[src/rtl/srambank_initiator.sv]
// rtl/srambank_initiator.sv - request-side controller for a group of synchronous SRAM banks
module srambank_initiator #(
   parameter int NBANKS     = 4,
   parameter int BANK_AW    = 9,
   parameter int DW         = 64,
   parameter int INIT_CLEAR = 1,
   localparam int AW        = BANK_AW + $clog2(NBANKS)
) (
   input  logic                 clk,
   input  logic                 reset,
   input  logic                 req_valid,
   output logic                 req_ready,
   input  logic                 req_write,
   input  logic [AW-1:0]        req_addr,
   input  logic [DW-1:0]        req_wdata,
   output logic                 rsp_valid,
   input  logic                 rsp_ready,
   output logic [DW-1:0]        rsp_data,
   output logic                 init_done,
   output logic [BANK_AW-1:0]   ADDRESS,
   output logic [DW-1:0]        wd,
   output logic [NBANKS-1:0]    banksel,
   output logic                 read,
   output logic                 write,
   input  logic [NBANKS*DW-1:0] bank_dataout
);

   localparam int BW = $clog2(NBANKS);

   typedef enum logic {S_INIT, S_RUN} state_t;

   state_t            state, state_nx;
   logic [AW-1:0]     cnt;
   logic              rd_pending;
   logic [BW-1:0]     rd_bank;
   logic [BW-1:0]     req_bank;
   logic [DW-1:0]     fifo_mem [2];
   logic              wptr, rptr;
   logic [1:0]        count;
   logic [1:0]        occ;
   logic              push, pop, rd_ok, accept;
   logic [DW-1:0]     rd_word;

   assign req_bank  = req_addr[AW-1:BANK_AW];
   assign rsp_valid = (count != 2'd0);
   assign rsp_data  = fifo_mem[rptr];
   assign pop       = rsp_valid & rsp_ready;
   assign push      = rd_pending;
   assign init_done = (state == S_RUN);

   // Response credit: a slot is reserved for every read already in the bank pipe.
   assign occ   = count + {1'b0, rd_pending};
   assign rd_ok = (occ < 2'd2) | ((occ == 2'd2) & pop);

   // Select the data word of the bank that served the read one cycle ago.
   always_comb begin
      rd_word = '0;
      for (int b = 0; b < NBANKS; b++) begin
         if (rd_bank == BW'(b)) rd_word = bank_dataout[b*DW +: DW];
      end
   end

   // Next state and bank-side strobes; everything is forced idle while reset is held.
   always_comb begin
      state_nx  = state;
      req_ready = 1'b0;
      accept    = 1'b0;
      banksel   = '0;
      ADDRESS   = '0;
      wd        = '0;
      read      = 1'b0;
      write     = 1'b0;
      if (!reset) begin
         case (state)
            S_INIT: begin
               write   = 1'b1;
               banksel = NBANKS'(1) << cnt[AW-1:BANK_AW];
               ADDRESS = cnt[BANK_AW-1:0];
               if (&cnt) state_nx = S_RUN;
            end
            S_RUN: begin
               req_ready = req_write | rd_ok;
               accept    = req_valid & req_ready;
               if (accept) begin
                  banksel = NBANKS'(1) << req_bank;
                  ADDRESS = req_addr[BANK_AW-1:0];
                  wd      = req_wdata;
                  write   = req_write;
                  read    = ~req_write;
               end
            end
            default: state_nx = S_INIT;
         endcase
      end
   end

   // State, clear-sweep counter and in-flight read tracking.
   always_ff @(posedge clk or posedge reset) begin
      if (reset) begin
         state      <= (INIT_CLEAR != 0) ? S_INIT : S_RUN;
         cnt        <= '0;
         rd_pending <= 1'b0;
         rd_bank    <= '0;
      end else begin
         state      <= state_nx;
         if (state == S_INIT) cnt <= cnt + 1'b1;
         rd_pending <= accept & ~req_write;
         if (accept & ~req_write) rd_bank <= req_bank;
      end
   end

   // Response FIFO pointers and occupancy.
   always_ff @(posedge clk or posedge reset) begin
      if (reset) begin
         wptr  <= 1'b0;
         rptr  <= 1'b0;
         count <= 2'd0;
      end else begin
         if (push) wptr <= ~wptr;
         if (pop)  rptr <= ~rptr;
         count <= count + 2'(push) - 2'(pop);
      end
   end

   // Response FIFO storage; contents are meaningless while count is zero.
   always_ff @(posedge clk) begin
      if (push) fifo_mem[wptr] <= rd_word;
   end

endmodule
[config.mk]
export PLATFORM = asap7
export DESIGN_NAME = srambank_initiator
export DESIGN_NICKNAME = d
export VERILOG_FILES = /design/src/rtl/srambank_initiator.sv
export SDC_FILE = /design/constraint.sdc
export NUM_CORES = 1
export LEC_CHECK = 0
export ABC_CLOCK_PERIOD_IN_PS = 470
export BUFFER_PORTS_ARGS = -buffer_cell BUFx2_ASAP7_75t_R
export CAP_MARGIN = 5
export CELL_PAD_IN_SITES_DETAIL_PLACEMENT = 1
export CELL_PAD_IN_SITES_GLOBAL_PLACEMENT = 1
export CORE_MARGIN = 1
export CORE_UTILIZATION = 39
export CORNER = TC
export DETAILED_ROUTE_END_ITERATION = 10
export GPL_TIMING_DRIVEN = 0
export PLACE_DENSITY = 0.9
export SYNTH_ARGS = -nofsm -noshare
export SYNTH_HDL_FRONTEND = slang
export SYNTH_SLANG_ARGS = --single-unit
[constraint.sdc]
# times in ps, capacitances in fF
create_clock -name clk -period 470 [get_ports clk]
set_input_delay 0 -clock clk [delete_from_list [all_inputs] [get_ports clk]]
set_output_delay 0 -clock clk [all_outputs]
set_load 10 [all_outputs]
Yosys cells after proc, flatten, opt, wreduce, memory -nomap -nowiden. Memories as Yosys holds them, arrays and structs flattened. Index checks and enable logic that the tools add are counted.

Add/subtract/negate cells: 3. $lt $le $gt $ge: 1. Equal/unequal tests: 4. Shift-type cells: 2. Multiplexer cells: 27. Bitwise gates (word level): 10. Reduce and logical (&&, ||, !) cells: 3.

Operator list (count): $mux 64 (7); $mux 9 (2); $pmux 9 s2 (1); $mux 1 (13); $add 11x1->11 const B (1); $reduce_and 11->1 (1); $mux 4 (2); $pmux 4 s2 (1); $shl 1x2->4 const A (2); $eq 2x2->1 const B (3); $and 1x1->1 (4); $not 1->1 (4); $add 2x1->2 (1); $eq 2x1->1 const B (1); $logic_not 2->1 (1); $lt 2x2->1 const B (1); $or 1x1->1 (2); $pmux 1 s2 (1); $reduce_bool 2->1 (1); $sub 2x1->2 (1).

Bits in registers: 19. Memory bits (writable): 128. Input bits: 336. Memories kept: 1.

Memory list: fifo_mem (depth 2, width 64, read ports 1, clocked after memory_dff 0, wr ports 1, line 37) `logic [DW-1:0] fifo_mem [2];`.

Logic depth before layout (Yosys ltp). Gate-level depths: netlist (run 1).

Word-level depth: 9. Depth in mapped cells: 7.

Worst setup path before layout (run 1). No wires, ideal clock.

Path type: flip-flop to output port. From: register count[0]. To: output port ADDRESS[0]. Data arrival time: 270.5 ps. Required time: 470.0 ps. Setup slack: 199.5 ps. Stages on the path, launching flop included: 6. Cells stage by stage: DFFASRHQNx1 AND3x1 OR4x2 AND3x1 BUFx2 AO32x1.

Word-level cells in the longest chain between the ends: 9. Elaborated cells on any way between the ends: 12. Classes of those cells: 1 x add/sub; 1 x order compare; 1 x eq/ne; 3 x mux; 5 x bitwise; 1 x reduce/logical.

Ends and longest elaborated chain: start, declared (line 39) `logic [1:0] count;`; start signal, assigned (line 121) `count <= count + 2'(push) - 2'(pop);`; $add 2x1->2 / $reduce_bool 2->1 (equally long branches) (line 52, 45); $eq 2x2->1 / $and 1x1->1 (equally long branches) (line 53, 47); $and 1x1->1 (line 53) `assign rd_ok = (occ < 2'd2) | ((occ == 2'd2) & pop);`; $or 1x1->1 (*) (line 53); $or 1x1->1 (*) (line 82) `req_ready = req_write | rd_ok;`; $and 1x1->1 (*) (line 83) `accept = req_valid & req_ready;`; $mux 9 (*) (line 84) `if (accept) begin`; $pmux 9 s2 (*) (line 74) `case (state)`; $mux 9 (*) (line 73) `if (!reset) begin`; end, declared (line 20) `output logic [BANK_AW-1:0] ADDRESS,`.

Mark *: on every way between the ends. The rest lies on a longest branch, timed or not.

Worst setup path after layout (run 1).
From: register count[0]. To: output port wd[44].

Word-level cells in the longest chain between the ends: 9. Elaborated cells on any way between the ends: 12. Classes of those cells: 1 x add/sub; 1 x order compare; 1 x eq/ne; 3 x mux; 5 x bitwise; 1 x reduce/logical.

Ends and longest elaborated chain: $add 2x1->2 / $reduce_bool 2->1 (equally long branches) (line 52, 45); $eq 2x2->1 / $and 1x1->1 (equally long branches) (line 53, 47); $and 1x1->1 (line 53); $or 1x1->1 (*) (line 53); $or 1x1->1 (*) (line 82); $and 1x1->1 (*) (line 83); $mux 64 (*) (line 84); $mux 64 (*) (line 74); $mux 64 (*) (line 73); end, declared (line 21) `output logic [DW-1:0] wd,`.

Marked as above.

==> results.py, run 1 <==
metrics = {
    "status": {
        "status": "complete, no violations",
    },
    "timing": {
        "finalClockSkew_ps": 5.93,
        "max_freq_mhz": 2560,
        "tightest_slew_ps": 202,
        "hold_viol_final": 0,
        "finalCritPeriodShare": 0.830,
        "drv_slew": 0,
        "rsz0062_at_grt": "false",
        "setup_viol": 0,
        "max_slew_margin": 0.368,
        "period_minus_slack_ps": 390,
        "fin_tns_setup_ps": 0,
    },
    "clock_network": {
        "postCtsSetupRepairBufs": 0,
        "cts_made_buffers": 17,
        "h-tree-depth": 4,
        "cts_resized": 0,
        "cts_tree": "built",
        "cts_hold_buf": 395,
        "cts.sinks": 147,
        "clk_latency_ps": 85,
        "clock_path_buffers": 2,
        "clkTransAtPathRegs_ps": 17,
        "cts_root_buffer": "BUFx4",
    },
    "cells_and_area": {
        "stdcell_area_um2": 222,
        "fin_util": 0.616,
        "drive_gt1_frac": 0.615,
        "layout.nets": 2601,
        "antennaDiodeCount": 0,
        "areaGrowthSynthToFinish_pct": 55.8,
    },
    "synthesis": {
        "ys_seq_elements": 147,
        "syn_area_um2": 142,
        "syn_inst": 1298,
        "ys_warn_count": 1,
        "ys_seq_area_frac": 0.313,
        "avgSynthCellArea_um2": 0.110,
        "synthDistinctLibCells": 29,
    },
    "critical_path": {
        "arrival_ps": 390,
        "path_delay_family": "simple AND/OR/NAND/NOR gates",
        "crit_chain": "AND3x1 > OR4x2 > AND4x2 > BUFx6f > BUFx6f > AND2x2 > BUFx2",
        "startpoint_type": "flip-flop",
        "crit_required_ps": 470,
        "critPathBufInv": 3,
        "cpPeakStageDelay_ps": 83,
        "end_kind": "primary output",
        "cpMaxStageDelayCell": "DFFASRHQNx1",
        "critical_path_class": "reg2out",
        "crit_path_frequent_cell": "BUFx6f",
        "worstPathMaxFanout": 10,
    },
    "power_and_ir_drop": {
        "intPower_uw": 1640,
        "seqPwrFrac": 0.261,
        "powerDensity_nw_per_um2": 13700,
        "pwr-share-comb": 0.614,
        "pwr-share-clk": 0.125,
        "p_leak_uw": 0.192,
        "p_sw_uw": 1410,
        "p_sw_frac": 0.462,
        "ir_drop_mv": 4.67,
    },
    "drt": {
        "viasPerCell": 6.79,
        "ant_nets": 0,
        "vias": 16400,
        "drtIter0Drc": 268,
        "routedWlPerCell_um": 2.69,
        "firstDrtPassIters": 6,
        "drcViolationCount": 0,
        "totalWireLength_um": 6500,
    },
    "floorplanning": {
        "coreArea_um2": 360,
        "die_h_um": 21.1,
        "die_w_um": 21.1,
        "die_area_um2": 446,
        "start_util": 0.395,
        "rows": 70,
        "num_io_pins": 482,
    },
    "place": {
        "port_buffers": 481,
        "dpl_cell_area_um2": 182,
        "hpwl_um": 3770,
        "gp_congestion": 0.674,
    },
    "grt": {
        "grt_usage": 0.163,
        "overflow": 0,
        "grt_max_degree": 26,
        "grt_pass1_wl_um": 9150,
        "use_m2": 0.296,
        "grt.busiest_layer": "M3",
        "use_m4": 0.0664,
        "grt_pass1_vias": 16400,
        "m3_usage": 0.366,
    },
    "flow_run": {
        "maxCapViolations": 0,
    },
    "worst_hold_path": {
        "hold_class": "in2reg",
    },
}
==> cell families after synthesis <==
| family | Yosys count | share of synthesized area |
|---|---|---|
| buffers and inverters | 309 | 0.118 |
| AOI/OAI and AO/OA | 342 | 0.253 |
| and+or+nand+nor | 487 | 0.303 |
| other | 1 | 0.000307 |
| DFF | 147 | 0.313 |
| xor gates and xnor gates | 12 | 0.0136 |
==> state kept, by name, indices dropped and copies added, names as in the netlist <==
signal / count
fifo_mem: 128
cnt: 11
count: 2
rd_bank: 2
init_done: 1
push: 1
rptr: 1
wptr: 1
==> power by group through the flow <==
stage	Sequential, µW	Clock (µW)	Combinational [µW]
after floorplan	786	0	1290
after global placement	794	0	1590
after detailed placement	798	0	1610
after CTS	786	380	1800
after global routing	803	394	1920
final	795	382	1870
==> cell type report <==
cell class	count	area, µm²
inverters	214	9.37
clock buffers	19	4.01
tie cells	19	0.831
flip-flops and latches	147	44.5
clock inverters	13	2.78
fillers	3150	138
multi-input cells	841	81.1
plain buffers	95	7.41
repair buffers	930	67.8
well taps	140	4.08
==> through the flow <==
stage / cells / hold WS (ps) / total power, µW / setup WS (ps)
6_report: 2418 / 2.13 / 3050 / 80.0
2_1_floorplan: 1316 / 12.6 / 2080 / 200
3_5_place_dp: 1937 / 40.4 / 2400 / 175
4_1_cts: 2364 / -20.0 / 2960 / 81.3
5_1_grt: 2418 / -0.939 / 3120 / 65.9
3_3_place_gp: 1937 / 40.5 / 2390 / 177
==> per-layer routing <==
layer	wire length, µm	vias up
M6	0	2
M5	353	2
M1	-	6049
M2	2040	8752
M7	1	-
M3	3390	1299
M4	718	325
==> synthesized netlist by cell type <==
| library cell | instances | share of area |
|---|---|---|
| DFFHQNx1 | 128 | 0.26 |
| AND2x4 | 2 | 0.0020 |
| OR4x1 | 4 | 0.0029 |
| INVx2 | 1 | 0.00041 |
| BUFx3 | 3 | 0.0018 |
| AOI21x1 | 2 | 0.0016 |
| XNOR2x2 | 10 | 0.011 |
| AO21x1 | 66 | 0.041 |
| INVx1 | 213 | 0.065 |
| OR5x1 | 5 | 0.0041 |
| BUFx2 | 86 | 0.044 |
| XOR2x2 | 1 | 0.0011 |
| AO32x1 | 13 | 0.011 |
| TIEHIx1 | 1 | 0.00031 |
| XNOR2x1 | 1 | 0.0012 |
| BUFx6f | 6 | 0.0061 |
| OA211x2 | 129 | 0.11 |
| AND4x2 | 1 | 0.00082 |
| AND2x2 | 68 | 0.042 |
| DFFASRHQNx1 | 19 | 0.051 |
| OR4x2 | 1 | 0.00082 |
| NAND2x1 | 260 | 0.16 |
| AND3x1 | 6 | 0.0037 |
| OAI21x1 | 2 | 0.0016 |
| OA21x2 | 130 | 0.093 |
| AND4x1 | 3 | 0.0021 |
| NOR2x1 | 133 | 0.082 |
| NAND3x1 | 1 | 0.0011 |
| OR3x1 | 3 | 0.0018 |
==> placed cells by master (no fill, tap or decap) <==
master,count
BUFx2,1016
NAND2x1,260
INVx1,213
NOR2x1,133
OA21x2,130
OA211x2,129
DFFHQNx1,128
AND2x2,68
AO21x1,66
DFFASRHQNx1,19
TIEHIx1,19
BUFx10,17
AO32x1,13
XNOR2x2,10
BUFx6f,6
AND3x1,6
OR5x1,5
OR4x1,4
AND4x1,3
BUFx3,3
OR3x1,3
INVx6,3
CKINVDCx6p67,3
AOI21x1,2
OAI21x1,2
AND2x4,2
CKINVDCx5p33,2
INVx5,2
XOR2x2,1
OR4x2,1
NAND3x1,1
INVx2,1
XNOR2x1,1
AND4x2,1
BUFx4,1
BUFx24,1
INVx3,1
INVx8,1
CKINVDCx8,1
==> path summary, 6_finish.rpt <==
check | from | endpoint | slack [ps] | cells past startpoint
setup / recovery | count[0] | wd[44] | 80 | 7
hold / removal | bank_dataout[227] | fifo_mem[0][35] | 2 | 6
setup reg to reg | rd_bank[0] | fifo_mem[1][19] | 136 | 10
hold reg to reg | fifo_mem[0][54] | fifo_mem[0][54] | 67 | 2
max in group asynchronous | reset | rptr | 414 | 4
min in group asynchronous | reset | cnt[1] | 7 | 4
==> worst register-to-register path, stage by stage (launching register included) <==
cell and delay [ps]:
DFFASRHQNx1 55, BUFx2 27, BUFx3 34, BUFx2 58
NAND2x1 21, OA211x2 37, BUFx2 21, NOR2x1 12
BUFx2 20, AO21x1 18, BUFx2 18
Power figures use the tool's default switching activity.
==> inputs of run 2 (changes only) <==
==> config.mk (replaced) <==
export PLATFORM = asap7
export DESIGN_NAME = srambank_initiator
export DESIGN_NICKNAME = d
export VERILOG_FILES = /design/src/rtl/srambank_initiator.sv
export SDC_FILE = /design/constraint.sdc
export NUM_CORES = 1
export LEC_CHECK = 0
export ABC_CLOCK_PERIOD_IN_PS = 360
export BUFFER_PORTS_ARGS = -buffer_cell BUFx2_ASAP7_75t_R
export CAP_MARGIN = 5
export CELL_PAD_IN_SITES_DETAIL_PLACEMENT = 1
export CELL_PAD_IN_SITES_GLOBAL_PLACEMENT = 1
export CORE_MARGIN = 1
export CORE_UTILIZATION = 36
export CORNER = TC
export DETAILED_ROUTE_END_ITERATION = 10
export GPL_TIMING_DRIVEN = 0
export PLACE_DENSITY = 0.84
export SYNTH_ARGS = -nofsm -noshare
export SYNTH_HDL_FRONTEND = slang
export SYNTH_SLANG_ARGS = --single-unit
==> constraint.sdc (replaced) <==
# times in ps, capacitances in fF
create_clock -name clk -period 360 [get_ports clk]
set_input_delay 0 -clock clk [delete_from_list [all_inputs] [get_ports clk]]
set_output_delay 0 -clock clk [all_outputs]
set_load 10 [all_outputs]
==> results.py, run 2 (synthesis results as in run 1) <==
metrics = {
    "drt": {
        "drtIter0Drc": 234,
        "route.top_layer_used": "M7",
        "totalWireLength_um": 6470,
        "viasPerCell": 6.66,
        "ant_nets": 0,
        "m2_length_um": 2040,
        "firstDrtPassIters": 4,
        "vias": 16300,
        "dr_wl_m3_um": 3350,
        "routedWlPerCell_um": 2.65,
        "drcViolationCount": 0,
        "wl_m4_um": 757,
    },
    "power_and_ir_drop": {
        "pwr-share-comb": 0.620,
        "powerDensity_nw_per_um2": 17400,
        "p_leak_uw": 0.207,
        "p_sw_frac": 0.449,
        "seqPwrFrac": 0.262,
        "pwr-share-clk": 0.117,
        "ir_drop_mv": 5.92,
        "intPower_uw": 2170,
        "p_sw_uw": 1770,
    },
    "floorplanning": {
        "die_area_um2": 479,
        "start_util": 0.365,
        "rows": 73,
        "coreArea_um2": 391,
        "die_w_um": 21.9,
        "die_h_um": 21.9,
        "num_io_pins": 482,
    },
    "cells_and_area": {
        "drive_gt1_frac": 0.618,
        "final_common_cell": "BUFx2",
        "final_cell_mix": "BUFx2, NAND2x1, INVx1",
        "areaGrowthSynthToFinish_pct": 59.1,
        "multiInputGateArea_um2": 81.3,
        "layout.nets": 2618,
        "stdcell_area_um2": 227,
        "nFillCells": 3279,
        "largest_register_ffs": 128,
        "top_regs": "fifo_mem (128), cnt (11)",
        "ff_latch_area_um2": 44.5,
        "fin_cells": 2441,
        "antennaDiodeCount": 0,
        "regMostFlops": "fifo_mem",
    },
    "timing": {
        "finalCritPeriodShare": 1.01,
        "setup_ws_ps": -3.73,
        "max_slew_margin": 0.353,
        "rsz0062_at_grt": "true",
        "max_freq_mhz": 2750,
        "tightest_slew_ps": 207,
        "drv_slew": 0,
        "setup_viol": 5,
        "hold_viol_final": 0,
        "finalClockSkew_ps": 5.92,
        "period_minus_slack_ps": 364,
    },
    "place": {
        "place_ws_ps": 63.3,
        "port_buffers": 481,
        "hpwl_um": 3830,
        "dpl_cell_area_um2": 183,
        "post-place-cells": 1943,
        "gp_congestion": 0.654,
    },
    "grt": {
        "overflow": 0,
        "grt_pass1_vias": 16300,
        "grt_usage": 0.148,
        "grt_pass1_wl_um": 8930,
        "grt_max_degree": 26,
    },
    "flow_run": {
        "maxCapViolations": 0,
    },
    "critical_path": {
        "startpoint_type": "flip-flop",
        "worstPathMaxFanout": 10,
        "critical_path_class": "reg2out",
        "crit_required_ps": 360,
        "end_kind": "primary output",
        "arrival_ps": 364,
    },
    "worst_hold_path": {
        "hold_class": "in2reg",
    },
    "clock_network": {
        "cts_made_buffers": 17,
        "cts_root_buffer": "BUFx4",
        "clk_latency_ps": 85,
        "clock_path_buffers": 2,
        "clkTransAtPathRegs_ps": 17,
        "cts.sinks": 147,
        "h-tree-depth": 4,
        "cts_tree": "built",
    },
    "status": {
        "violations": "negative setup slack",
        "status": "finished, violations left",
    },
}
[run 2: cell type report]
| type | count | share of cell area |
|---|---|---|
| plain buffers | 95 | 0.0332 |
| clock buffers | 25 | 0.0207 |
| clock inverters | 7 | 0.00238 |
| inverters | 214 | 0.0414 |
| multi-input cells | 841 | 0.359 |
| flip-flops and latches | 147 | 0.196 |
| well taps | 146 | 0.0188 |
| tie cells | 19 | 0.00367 |
| repair buffers | 947 | 0.325 |
[run 2: timing repair]
action                                 4_1_cts  5_1_grt
cloned                                       0        1
hold buffers                               401       57
pin swaps                                    3        1
gates resized for setup                    116       71
endpoints found under the hold margin      154       28
setup endpoints to repair                   76       77
setup buffers                                5        2
[run 2: worst paths after layout]
path	slack, ps	cells after the start	start	endpoint
setup / recovery	-4	8	push	wd[42]
hold / removal	3	6	bank_dataout[185]	fifo_mem[0][57]
setup reg to reg	22	10	rd_bank[0]	fifo_mem[1][22]
hold reg to reg	67	2	fifo_mem[0][1]	fifo_mem[0][1]
max in group asynchronous	299	4	reset	rptr
min in group asynchronous	12	4	reset	cnt[1]
[run 2: power groups by stage]
stage / combinational (µW) / sequential (µW) / clock (µW)
final: 2450 / 1030 / 463
after global routing: 2520 / 1050 / 480
after CTS: 2360 / 1030 / 464
after floorplan: 1690 / 1030 / 0
after detailed placement: 2100 / 1040 / 0
after global placement: 2090 / 1040 / 0
[run 2: critical path, cell delays in order (launching register included)]
cell         delay [ps]
DFFASRHQNx1          62
BUFx6f               24
AND3x1               15
OR4x2                47
AND4x2               26
BUFx6f               24
BUFx6f               24
AND2x2               24
BUFx6f               22
[run 2: through the flow]
step	hold slack, ps	setup TNS, ps	utilization	total power, µW
finish	2.65	-5.41	0.580	3940
global route	-1.62	-590	0.580	4040
CTS	-21.3	-1.14	0.563	3850
detailed placement	41.1	0	0.467	3140
global placement	41.3	0	0.467	3120
floorplan	12.6	0	-	2710
[run 2: routing by layer]
metal | global-route usage | vias up
M6 | 0.000130 | 2
M1 | - | 6081
M2 | 0.271 | 8626
M7 | 0.00105 | -
M3 | 0.337 | 1256
M4 | 0.0685 | 288
M5 | 0.0397 | 2
